[src/rtl/cs_pkg.sv]
// Shared definitions for the sequential carry-save resolver.
// Holds the default operand/chunk geometry and the FSM state encoding
// used by cs_resolve_seq and its interface.
package cs_pkg;

  localparam int CS_WIDTH  = 43;
  localparam int CS_CHUNK  = 11;
  localparam int CS_NCHUNK = (CS_WIDTH + CS_CHUNK - 1) / CS_CHUNK;

  typedef logic [1:0] state_t;

  localparam state_t ST_IDLE = 2'd0;
  localparam state_t ST_BUSY = 2'd1;
  localparam state_t ST_DONE = 2'd2;

endpackage

[src/rtl/cs_resolve_seq_if.sv]
// Handshake bundle between a carry-save producer and the resolver.
//   in_valid/in_ready : offer/accept of the pair c_in/s_in
//   out_valid/out_ready : present/consume of sum_out/cout
// master = producer/consumer side, slave = resolver side.
interface cs_resolve_seq_if
  import cs_pkg::*;
#(
  parameter int WIDTH = CS_WIDTH
);
  logic             in_valid;
  logic             in_ready;
  logic [WIDTH-1:0] c_in;
  logic [WIDTH-1:0] s_in;
  logic             out_valid;
  logic             out_ready;
  logic [WIDTH-1:0] sum_out;
  logic             cout;

  modport master (
    output in_valid, c_in, s_in, out_ready,
    input  in_ready, out_valid, sum_out, cout
  );

  modport slave (
    input  in_valid, c_in, s_in, out_ready,
    output in_ready, out_valid, sum_out, cout
  );
endinterface

[src/rtl/cpa_chunk.sv]
// One chunk of the carry-propagate adder: sum/co = a + b + cin.
//   a, b : W-bit chunk operands
//   cin  : carry from the previous chunk
//   sum  : W-bit chunk result
//   co   : carry out of the chunk's top bit
module cpa_chunk
  import cs_pkg::*;
#(
  parameter int W = CS_CHUNK
) (
  input  logic [W-1:0] a,
  input  logic [W-1:0] b,
  input  logic         cin,
  output logic [W-1:0] sum,
  output logic         co
);
  assign {co, sum} = {1'b0, a} + {1'b0, b} + {{W{1'b0}}, cin};
endmodule

[src/rtl/cs_resolve_seq.sv]
// Sequential carry-save resolver: turns a (c, s) pair into c + s by
// rippling one CHUNK-bit slice per cycle through a single cpa_chunk.
//   clk : rising-edge clock
//   rst : synchronous active-high reset, aborts any operation in flight
//   bus : slave side of cs_resolve_seq_if (pair in, result out)
// Accept in IDLE, NCHUNK BUSY cycles, then DONE until out_ready.
module cs_resolve_seq
  import cs_pkg::*;
#(
  parameter int WIDTH = CS_WIDTH,
  parameter int CHUNK = CS_CHUNK
) (
  input  logic             clk,
  input  logic             rst,
  cs_resolve_seq_if.slave  bus
);
  localparam int NCHUNK = (WIDTH + CHUNK - 1) / CHUNK;
  localparam int PW     = NCHUNK * CHUNK;              // operands padded to whole chunks
  localparam int LAST_W = WIDTH - (NCHUNK - 1) * CHUNK;
  localparam int KW     = (NCHUNK > 1) ? $clog2(NCHUNK) : 1;

  state_t           state;
  logic [KW-1:0]    k;
  logic             carry;
  logic             cout_r;
  logic [PW-1:0]    c_r, s_r;
  logic [WIDTH-1:0] res_r;

  logic [31:0]      base;
  logic [CHUNK-1:0] ch_sum;
  logic             ch_co;
  logic [CHUNK:0]   ch_ext;
  logic             last;

  assign base = 32'(k) * CHUNK;
  assign last = (k == KW'(NCHUNK - 1));

  cpa_chunk #(.W(CHUNK)) u_cpa (
    .a   (c_r[base +: CHUNK]),
    .b   (s_r[base +: CHUNK]),
    .cin (carry),
    .sum (ch_sum),
    .co  (ch_co)
  );

  // The last chunk is zero-padded above WIDTH, so the true carry out of
  // bit WIDTH-1 is bit LAST_W of the chunk result (co when LAST_W == CHUNK).
  assign ch_ext = {ch_co, ch_sum};

  always_ff @(posedge clk) begin
    if (rst) begin
      state  <= ST_IDLE;
      k      <= '0;
      carry  <= 1'b0;
      cout_r <= 1'b0;
      c_r    <= '0;
      s_r    <= '0;
      res_r  <= '0;
    end else begin
      case (state)
        ST_IDLE: if (bus.in_valid) begin
          c_r   <= PW'(bus.c_in);
          s_r   <= PW'(bus.s_in);
          k     <= '0;
          carry <= 1'b0;
          res_r <= '0;
          state <= ST_BUSY;
        end
        ST_BUSY: begin
          // res_r was cleared on accept, so OR-ing the shifted slice writes
          // bits [k*CHUNK +: CHUNK]; anything above WIDTH falls off.
          res_r <= res_r | (WIDTH'(ch_sum) << base);
          carry <= ch_co;
          k     <= k + KW'(1);
          if (last) begin
            cout_r <= ch_ext[LAST_W];
            state  <= ST_DONE;
          end
        end
        ST_DONE: if (bus.out_ready) state <= ST_IDLE;
        default: state <= ST_IDLE;
      endcase
    end
  end

  // Results are gated so partial sums never leak while out_valid is low.
  assign bus.in_ready  = (state == ST_IDLE);
  assign bus.out_valid = (state == ST_DONE);
  assign bus.sum_out   = (state == ST_DONE) ? res_r : '0;
  assign bus.cout      = (state == ST_DONE) ? cout_r : 1'b0;

endmodule

[src/flat_wrapper.sv]
// flat-port wrapper written by rule: the top's interface ports become plain ports
module cs_resolve_seq_flat import cs_pkg::*;
#(
  parameter int WIDTH = CS_WIDTH,
  parameter int CHUNK = CS_CHUNK
)
  (clk, rst, bus_in_valid, bus_c_in, bus_s_in, bus_out_ready, bus_in_ready, bus_out_valid, bus_sum_out, bus_cout);
  cs_resolve_seq_if #(.WIDTH(WIDTH)) bus_i ();
  input  logic clk;
  input  logic rst;
  input wire logic [$bits(bus_i.in_valid)-1:0] bus_in_valid;
  input wire logic [$bits(bus_i.c_in)-1:0] bus_c_in;
  input wire logic [$bits(bus_i.s_in)-1:0] bus_s_in;
  input wire logic [$bits(bus_i.out_ready)-1:0] bus_out_ready;
  output wire logic [$bits(bus_i.in_ready)-1:0] bus_in_ready;
  output wire logic [$bits(bus_i.out_valid)-1:0] bus_out_valid;
  output wire logic [$bits(bus_i.sum_out)-1:0] bus_sum_out;
  output wire logic [$bits(bus_i.cout)-1:0] bus_cout;
  assign bus_i.in_valid = bus_in_valid;
  assign bus_i.c_in = bus_c_in;
  assign bus_i.s_in = bus_s_in;
  assign bus_i.out_ready = bus_out_ready;
  assign bus_in_ready = bus_i.in_ready;
  assign bus_out_valid = bus_i.out_valid;
  assign bus_sum_out = bus_i.sum_out;
  assign bus_cout = bus_i.cout;
  cs_resolve_seq #(.WIDTH(WIDTH), .CHUNK(CHUNK)) u_core (.clk(clk), .rst(rst), .bus(bus_i));
endmodule
[config.mk]
export PLATFORM = asap7
export DESIGN_NAME = cs_resolve_seq_flat
export DESIGN_NICKNAME = d
export VERILOG_FILES = /design/src/rtl/cs_pkg.sv /design/src/rtl/cs_resolve_seq_if.sv /design/src/rtl/cpa_chunk.sv /design/src/rtl/cs_resolve_seq.sv /design/src/flat_wrapper.sv
export SDC_FILE = /design/constraint.sdc
export NUM_CORES = 1
export LEC_CHECK = 0
export BUFFER_PORTS_ARGS = -buffer_cell BUFx2_ASAP7_75t_R
export CAP_MARGIN = 10
export CORE_MARGIN = 1
export CORE_UTILIZATION = 55
export CORNER = TC
export CTS_CLUSTER_SIZE = 28
export DETAILED_ROUTE_END_ITERATION = 16
export PLACE_DENSITY = 0.81
export SYNTH_ARGS = -nofsm -noshare
export SYNTH_HDL_FRONTEND = slang
export SYNTH_SLANG_ARGS = --single-unit
[constraint.sdc]
# times in ps, capacitances in fF
create_clock -name clk -period 1470 [get_ports clk]
set_clock_uncertainty 10 [all_clocks]
set_input_delay 73.5 -clock clk [delete_from_list [all_inputs] [get_ports clk]]
set_output_delay 73.5 -clock clk [all_outputs]
set_load 2 [all_outputs]
# --- Word-level counts from Yosys, hierarchy flattened ---
# Cells that the tools add are included.
word_totals:
  inputBits: 90
  wordCells: 39
  register_bits: 135
  output_inout_bits: 46
classes:
  eq_ne: 6
  shift: 3
  bitwise_logic: 1
  mux: 12
  add_sub_neg: 3
  reduce_logical: 6
  n_mul: 1
op_table:
  columns: ["cell", "count"]
  rows:
  - ["44-bit by 7-bit indexed part select with 11-bit output", 2]
  - ["43-bit two-way mux", 2]
  - ["43-bit one-hot mux with 2 select lines", 1]
  - ["43-bit bitwise OR", 1]
  - ["11-bit by 6-bit left shift with 43-bit output", 1]
  - ["11-bit by 11-bit adder with 12-bit output", 1]
  - ["12-bit by 1-bit adder with 12-bit output", 1]
  - ["2-bit two-way mux", 4]
  - ["2-bit by 4-bit multiplier with 6-bit output, second input constant", 1]
  - ["2-bit one-hot mux with 3 select lines", 1]
  - ["2-bit AND reduction", 3]
  - ["2-bit equality test, second input constant", 2]
  - ["2-bit inequality test, second input constant", 2]
  - ["2-bit one-hot mux with 2 select lines", 1]
  - ["3-bit AND reduction", 1]
  - ["2-bit by 1-bit adder with 2-bit output, second input constant", 1]
  - ["2-bit by 1-bit equality test with 1-bit output, second input constant", 1]
  - ["2-bit logical NOT", 1]
  - ["1-bit two-way mux", 2]
  - ["2-bit by 1-bit inequality test with 1-bit output, second input constant", 1]
  - ["1-bit one-hot mux with 2 select lines", 1]
  - ["2-bit nonzero test", 1]

# --- Depth between registers and ports, before layout ---
logic_depth:
  depth_word: 7
  mapped_depth: 15
  depth_no_buf: 12

# --- Hierarchy ---
# A second synthesis with hierarchy kept.
hier_totals:
  hier_cells: 738
  area_unflattened_um2: 97.628
by_module_without_submodules:
  columns: ["mod", "seq_area_each_um2", "cells_per_inst", "n_inst", "area_per_inst_um2"]
  rows:
  - ["cs_resolve_seq", 39.366, 679, 1, 90.148]
  - ["cpa_chunk", 0.000, 59, 1, 7.480]

# --- Worst setup path after synthesis ---
# OpenSTA, ideal clock, no wires.
synth_path:
  path_type: "register -> register"
  startpoint: "register u_core.k[1]"
  endpoint: "register u_core.res_r[30]"
  stages_incl_launch_ff: 15
  slack_ps: 973.0
  arrival_ps: 480.6
  setup_ps: 6.4
  period_less_slack_ps: 497.0
  path_buffers: 3
  t_required_ps: 1453.6
  path_cell_list: "DFFHQNx1 > BUFx2 > BUFx2 > BUFx2 > OA211x2 > INVx1 > OA21x2 > FAx1 > FAx1 > INVx1 > AO21x1 > AO21x2 > OA211x2 > OA211x2 > AO221x1"
synth_via:
  elab_chain_cells: 7
  elab_cells_between_ends: 8
  classes_between: "add/sub (2); mul (1); shift (3); mux (1); bitwise (1)"
synth_rtl:
  columns: ["item", "line_no", "source"]
  rows:
  - ["from (decl)", "cs_resolve_seq.sv:23", "logic [KW-1:0] k;"]
  - ["from (signal assigned)", "cs_resolve_seq.sv:74", "k <= k + KW'(1);"]
  - ["2-bit by 4-bit multiplier with 6-bit output (*)", "cs_resolve_seq.sv:35", "assign base = 32'(k) * CHUNK;"]
  - ["44-bit by 7-bit indexed part select with 11-bit output (on tied branches)", "cs_resolve_seq.sv:39, cs_resolve_seq.sv:40", null]
  - ["11-bit by 11-bit adder with 12-bit output", "cpa_chunk.sv:17", "assign {co, sum} = {1'b0, a} + {1'b0, b} + {{W{1'b0}}, cin};"]
  - ["12-bit by 1-bit adder with 12-bit output", "cpa_chunk.sv:17", null]
  - ["11-bit by 6-bit left shift with 43-bit output (*)", "cs_resolve_seq.sv:72", "res_r <= res_r | (WIDTH'(ch_sum) << base);"]
  - ["43-bit bitwise OR (*)", "cs_resolve_seq.sv:72", null]
  - ["43-bit one-hot mux with 2 select lines (*)", "cs_resolve_seq.sv:60", "case (state)"]
  - ["to (signal assigned)", "cs_resolve_seq.sv:72", null]
  - ["to (decl)", "cs_resolve_seq.sv:27", "logic [WIDTH-1:0] res_r;"]
# Every way passes the cells marked *; elsewhere a longest branch is shown, timed or not.
# A chain may end at the register's enable or synchronous reset.

# --- Worst setup path in the final report ---
layout_path:
  startpoint: "register u_core.k[0]"
  endpoint: "register u_core.res_r[32]"
# Same word-level chain as after synthesis.

==> summary.md <==
| Metric | Value |
|---|---|
| Total global-route track usage | 10.5% |
| Sequential area share after synthesis | 37.9% |
| Internal Power | about 0.22 mW |
| Area growth from synthesis to layout | 13.4% |
| Final setup violation count | 0 |
| Crit Path Class | flip-flop to flip-flop |
| Static Leakage | 98.8 nW |
| Critical path peak fanout | 74 |
| Clock network latency to the later pin of the worst-skew pair | 86 ps |
| Chip width | about 16 microns |
| Sum of internal, switching and leakage power | approximately 0.31 mW |
| Count of endpoints failing hold in the final timing report | 0 |
| Starting DRT DRC Count | 230 |
| Data required time at the worst endpoint | roughly 1500 ps |
| Ordered list of cells on the worst path | BUFx3, INVx4, AO21x1, OA21x2, FAx1, FAx1, INVx1, AO21x1, AO21x2, OA211x2, AOI221x1, OAI22x1 |
| Fraction of layout cells with a size suffix above 1 | between 40 and 50% |
| Number of buffers added to fix hold violations after cts | 0 |
| WHS Path Cells | 2 |
| Power per Cell Area | 2650 nW/um^2 |
| Sum of net half-perimeters after detailed placement | 1560 microns |
| Buffers added on ports | 135 |
| Dominant cell type by area after synthesis | DFFHQNx1_ASAP7_75t_R |
| Fmax achieved | 1.73 GHz |
| Total number of nets in the final design | 943 |
| Count of nets left with antenna violations after detail routing | 0 |
| Synthesized area per cell | ~0.14 sq um |
| Routed wirelength normalized by instance count | 2.19 microns |
| Post-synthesis cell area | between 100 and 150 sq um |
| Synthesized instance count | between 700 and 800 |
| Buffer count from post-CTS setup fixing | 0 |
| Cell chosen for the clock root | BUFx4_ASAP7_75t_R |
| Worst slack at placement | 912 ps |
| Top post-synthesis cells by area | DFFHQNx1_ASAP7_75t_R (38%), OA211x2_ASAP7_75t_R (13%), NAND2x1_ASAP7_75t_R (8.0%) |
| Data arrival time of the critical path | 630 ps |
| Worst voltage drop across the vdd grid | 0.816 mV |
| Global-route wire length before repair | approximately 3400 microns |
| Final Max Tran Viols | 87 |
| Synthesis Warnings | 1 |
| Share of async-settable or async-resettable flops after synthesis | 0% |
| Number of global-route vias before repair | 6985 |
| Setup slack after layout | 893 ps |
| Clock tree buffer depth | 2 |
| Slowest stage cell, crit path | INVx4_ASAP7_75t_R |
| Detailed-routing iteration count for the pre-antenna-repair pass | 4 |
| Power spent charging and discharging nets | between 0.08 and 0.09 mW |
| Min-delay src | bus_c_in[23] |
| FF-to-FF path depth | 12 |
| Delay of the slowest cell on the worst path | 82 ps |
| DRC | 0 |
| Total global routing overflow | 0 |
| CTS clk-pin slew, worst paths | roughly 16 ps |
| Setup_tns | 0 ps |
| Post-route fraction of the period consumed by the critical path | 39.3% |
| Main synth FF type | DFFHQNx1_ASAP7_75t_R |
| Result of the run | finished, violations left |
| Max-capacitance violation count | 0 |
| Sequential share of power | around two fifths |
| Part of the power in combinational logic | between 20 and 25% |
| Core Region | 184 sq um |
| Failing checks | max-slew violations |
| Floorplan die height | 15.7 microns |
| Total wire length | 2110 microns |
| Total number of placement rows | 50 |
| Total via count in the routed design | 7231 |
| Average via count per standard cell | 7.50 |
| FILL cells | approximately 900 |
| Post-synthesis cell type count | 41 |
| Number of I/O pins | 136 |
| CTS tree | built |
| Startpoint of the lowest-slack register-to-register path | u_core.k[0]$_SDFFE_PP0P_ |
| Clock share of power | 37.8% |
| Min-delay worst type | input pin to flip-flop |
| Syn Nets | 846 |
| Initial standard-cell utilization of the core | 56.3% |
| Switching power share of the total | 28.0% |
| Fraction of synthesized cell area taken by the top area cell type | a little under two fifths |
| Flip-flop and latch count after synthesis | approximately 140 |
| Number of buffers inserted during clock tree synthesis | 17 |
| Clock sink total | 135 |
| Maximum number of pins on one net before global-route repair | between 100 and 150 |
| Ant. Diodes | 0 |
| Min cycle time layout | between 500 and 600 ps |
| CTS HTree Levels | 4 |
| Full die area | 248 sq um |
| Startpoint Class | flip-flop |
| Setup repair after global routing missed its margin | false |
| Number of gates given a new drive strength after cts | 0 |
| Source of the critical timing path | u_core.k[0]$_SDFFE_PP0P_ |
| Actual transition at the worst max-transition pin | 386 ps |
| Normalized max-slew margin | -20.6% |
| Crit end category | flip-flop |
| Placer's final routability congestion estimate | 0.589 |
==> sequential cells by signal, summed over array words and instances, names as in the netlist <==
name,flops
u_core.c_r,43
u_core.carry,1
u_core.state,2
u_core.k,2
u_core.cout_r,1
u_core.res_r,43
u_core.s_r,43
==> cells in the mapped netlist, types with 2 or more instances <==
master	count
BUFx6f_ASAP7_75t_R	3
OA21x2_ASAP7_75t_R	16
OR3x1_ASAP7_75t_R	9
FAx1_ASAP7_75t_R	2
XOR2x1_ASAP7_75t_R	2
MAJx2_ASAP7_75t_R	4
AO211x2_ASAP7_75t_R	18
OR2x2_ASAP7_75t_R	29
OAI21x1_ASAP7_75t_R	5
OA22x2_ASAP7_75t_R	2
AOI21x1_ASAP7_75t_R	12
DFFHQNx1_ASAP7_75t_R	135
NOR2x2_ASAP7_75t_R	2
OAI22x1_ASAP7_75t_R	31
AO22x1_ASAP7_75t_R	2
AO21x1_ASAP7_75t_R	11
BUFx2_ASAP7_75t_R	51
AND4x1_ASAP7_75t_R	4
AOI211x1_ASAP7_75t_R	11
OA211x2_ASAP7_75t_R	120
NOR2x1_ASAP7_75t_R	60
OR4x1_ASAP7_75t_R	5
XNOR2x2_ASAP7_75t_R	6
AO221x1_ASAP7_75t_R	8
AO22x2_ASAP7_75t_R	2
NAND2x1_ASAP7_75t_R	95
XOR2x2_ASAP7_75t_R	4
INVx1_ASAP7_75t_R	43
AND2x2_ASAP7_75t_R	31
NAND3x1_ASAP7_75t_R	2
AND3x1_ASAP7_75t_R	11
AO32x1_ASAP7_75t_R	4
BUFx3_ASAP7_75t_R	6
==> layout make-up <==
class                      instances  area [sq um]  area share [%]
multi-input combinational        513          57.4            48.8
sequential                       135          39.4            33.5
timing repair buffer             139          10.2            8.71
clock buffer                      26          5.04            4.29
tap                              100          2.92            2.48
inverter                          45          2.04            1.74
clock inverter                     6         0.569           0.483
==> per-stage QoR <==
stage	cell area (sq um)	std cells	util [%]	hold slack, ps
finish	118	964	63.8	8.97
global route	118	964	63.8	4.34
CTS	118	964	63.8	8.14
detailed placement	112	932	60.7	44.6
global placement	112	932	60.7	44.6
floorplan	104	754	-	42.9
==> logic make-up after synthesis <==
| kind of cell | after synthesis | share of synthesized area [%] |
|---|---|---|
| adder cells (fa/ha/maj) | 6 | 0.899 |
| flip-flops | 135 | 37.9 |
| AO/OA/AOI/OAI | 245 | 31.1 |
| XOR/XNOR | 12 | 1.88 |
| buffers and inverters | 106 | 6.72 |
| AND/OR/NAND/NOR | 250 | 21.5 |
==> power by group through the flow <==
stage               combinational, mW  sequential, mW  clock [mW]
floorplan                      0.0599           0.127           0
global placement               0.0671           0.128           0
detailed placement             0.0681           0.128           0
CTS                            0.0684           0.125       0.118
global route                   0.0721           0.125       0.121
finish                         0.0692           0.125       0.118
==> path summary, 6_finish.rpt <==
path                              endpoint  slack (ps)
min            u_core.c_r[23]$_SDFFE_PP0P_           9
max          u_core.res_r[32]$_SDFFE_PP0P_         893
min reg2reg  u_core.res_r[25]$_SDFFE_PP0P_          45
max reg2reg  u_core.res_r[32]$_SDFFE_PP0P_         893
==> critical path: cells and delay by family (launching register included) <==
family	cells	cell delay [ps]
AO/OA/AOI/OAI	7	202
adder cells (fa/ha/maj)	2	78
buffers and inverters	3	172
flip-flops	1	55
==> metal layers <==
layer  routed length [microns]  global-route usage [%]
M7                           0                       0
M6                           0                       0
M5                          87                    3.52
M4                         195                    3.53
M3                        1040                    21.0
M2                         792                    23.2
==> placed cells by master, fill, tap and decap left out, types with 4 or more instances in the layout <==
cell,instances
OR3x1_ASAP7_75t_R,9
AO211x2_ASAP7_75t_R,18
AO21x1_ASAP7_75t_R,11
AND3x1_ASAP7_75t_R,11
OA21x2_ASAP7_75t_R,16
OR4x1_ASAP7_75t_R,5
AND2x2_ASAP7_75t_R,31
OAI21x1_ASAP7_75t_R,5
XOR2x2_ASAP7_75t_R,4
AO32x1_ASAP7_75t_R,4
BUFx10_ASAP7_75t_R,20
OAI22x1_ASAP7_75t_R,31
NAND2x1_ASAP7_75t_R,95
DFFHQNx1_ASAP7_75t_R,134
NOR2x1_ASAP7_75t_R,60
INVx1_ASAP7_75t_R,42
XNOR2x2_ASAP7_75t_R,6
OR2x2_ASAP7_75t_R,29
MAJx2_ASAP7_75t_R,4
AOI211x1_ASAP7_75t_R,11
AND4x1_ASAP7_75t_R,4
OA211x2_ASAP7_75t_R,120
BUFx2_ASAP7_75t_R,136
AOI21x1_ASAP7_75t_R,12
AO221x1_ASAP7_75t_R,8
Power figures use the tool's default switching activity.
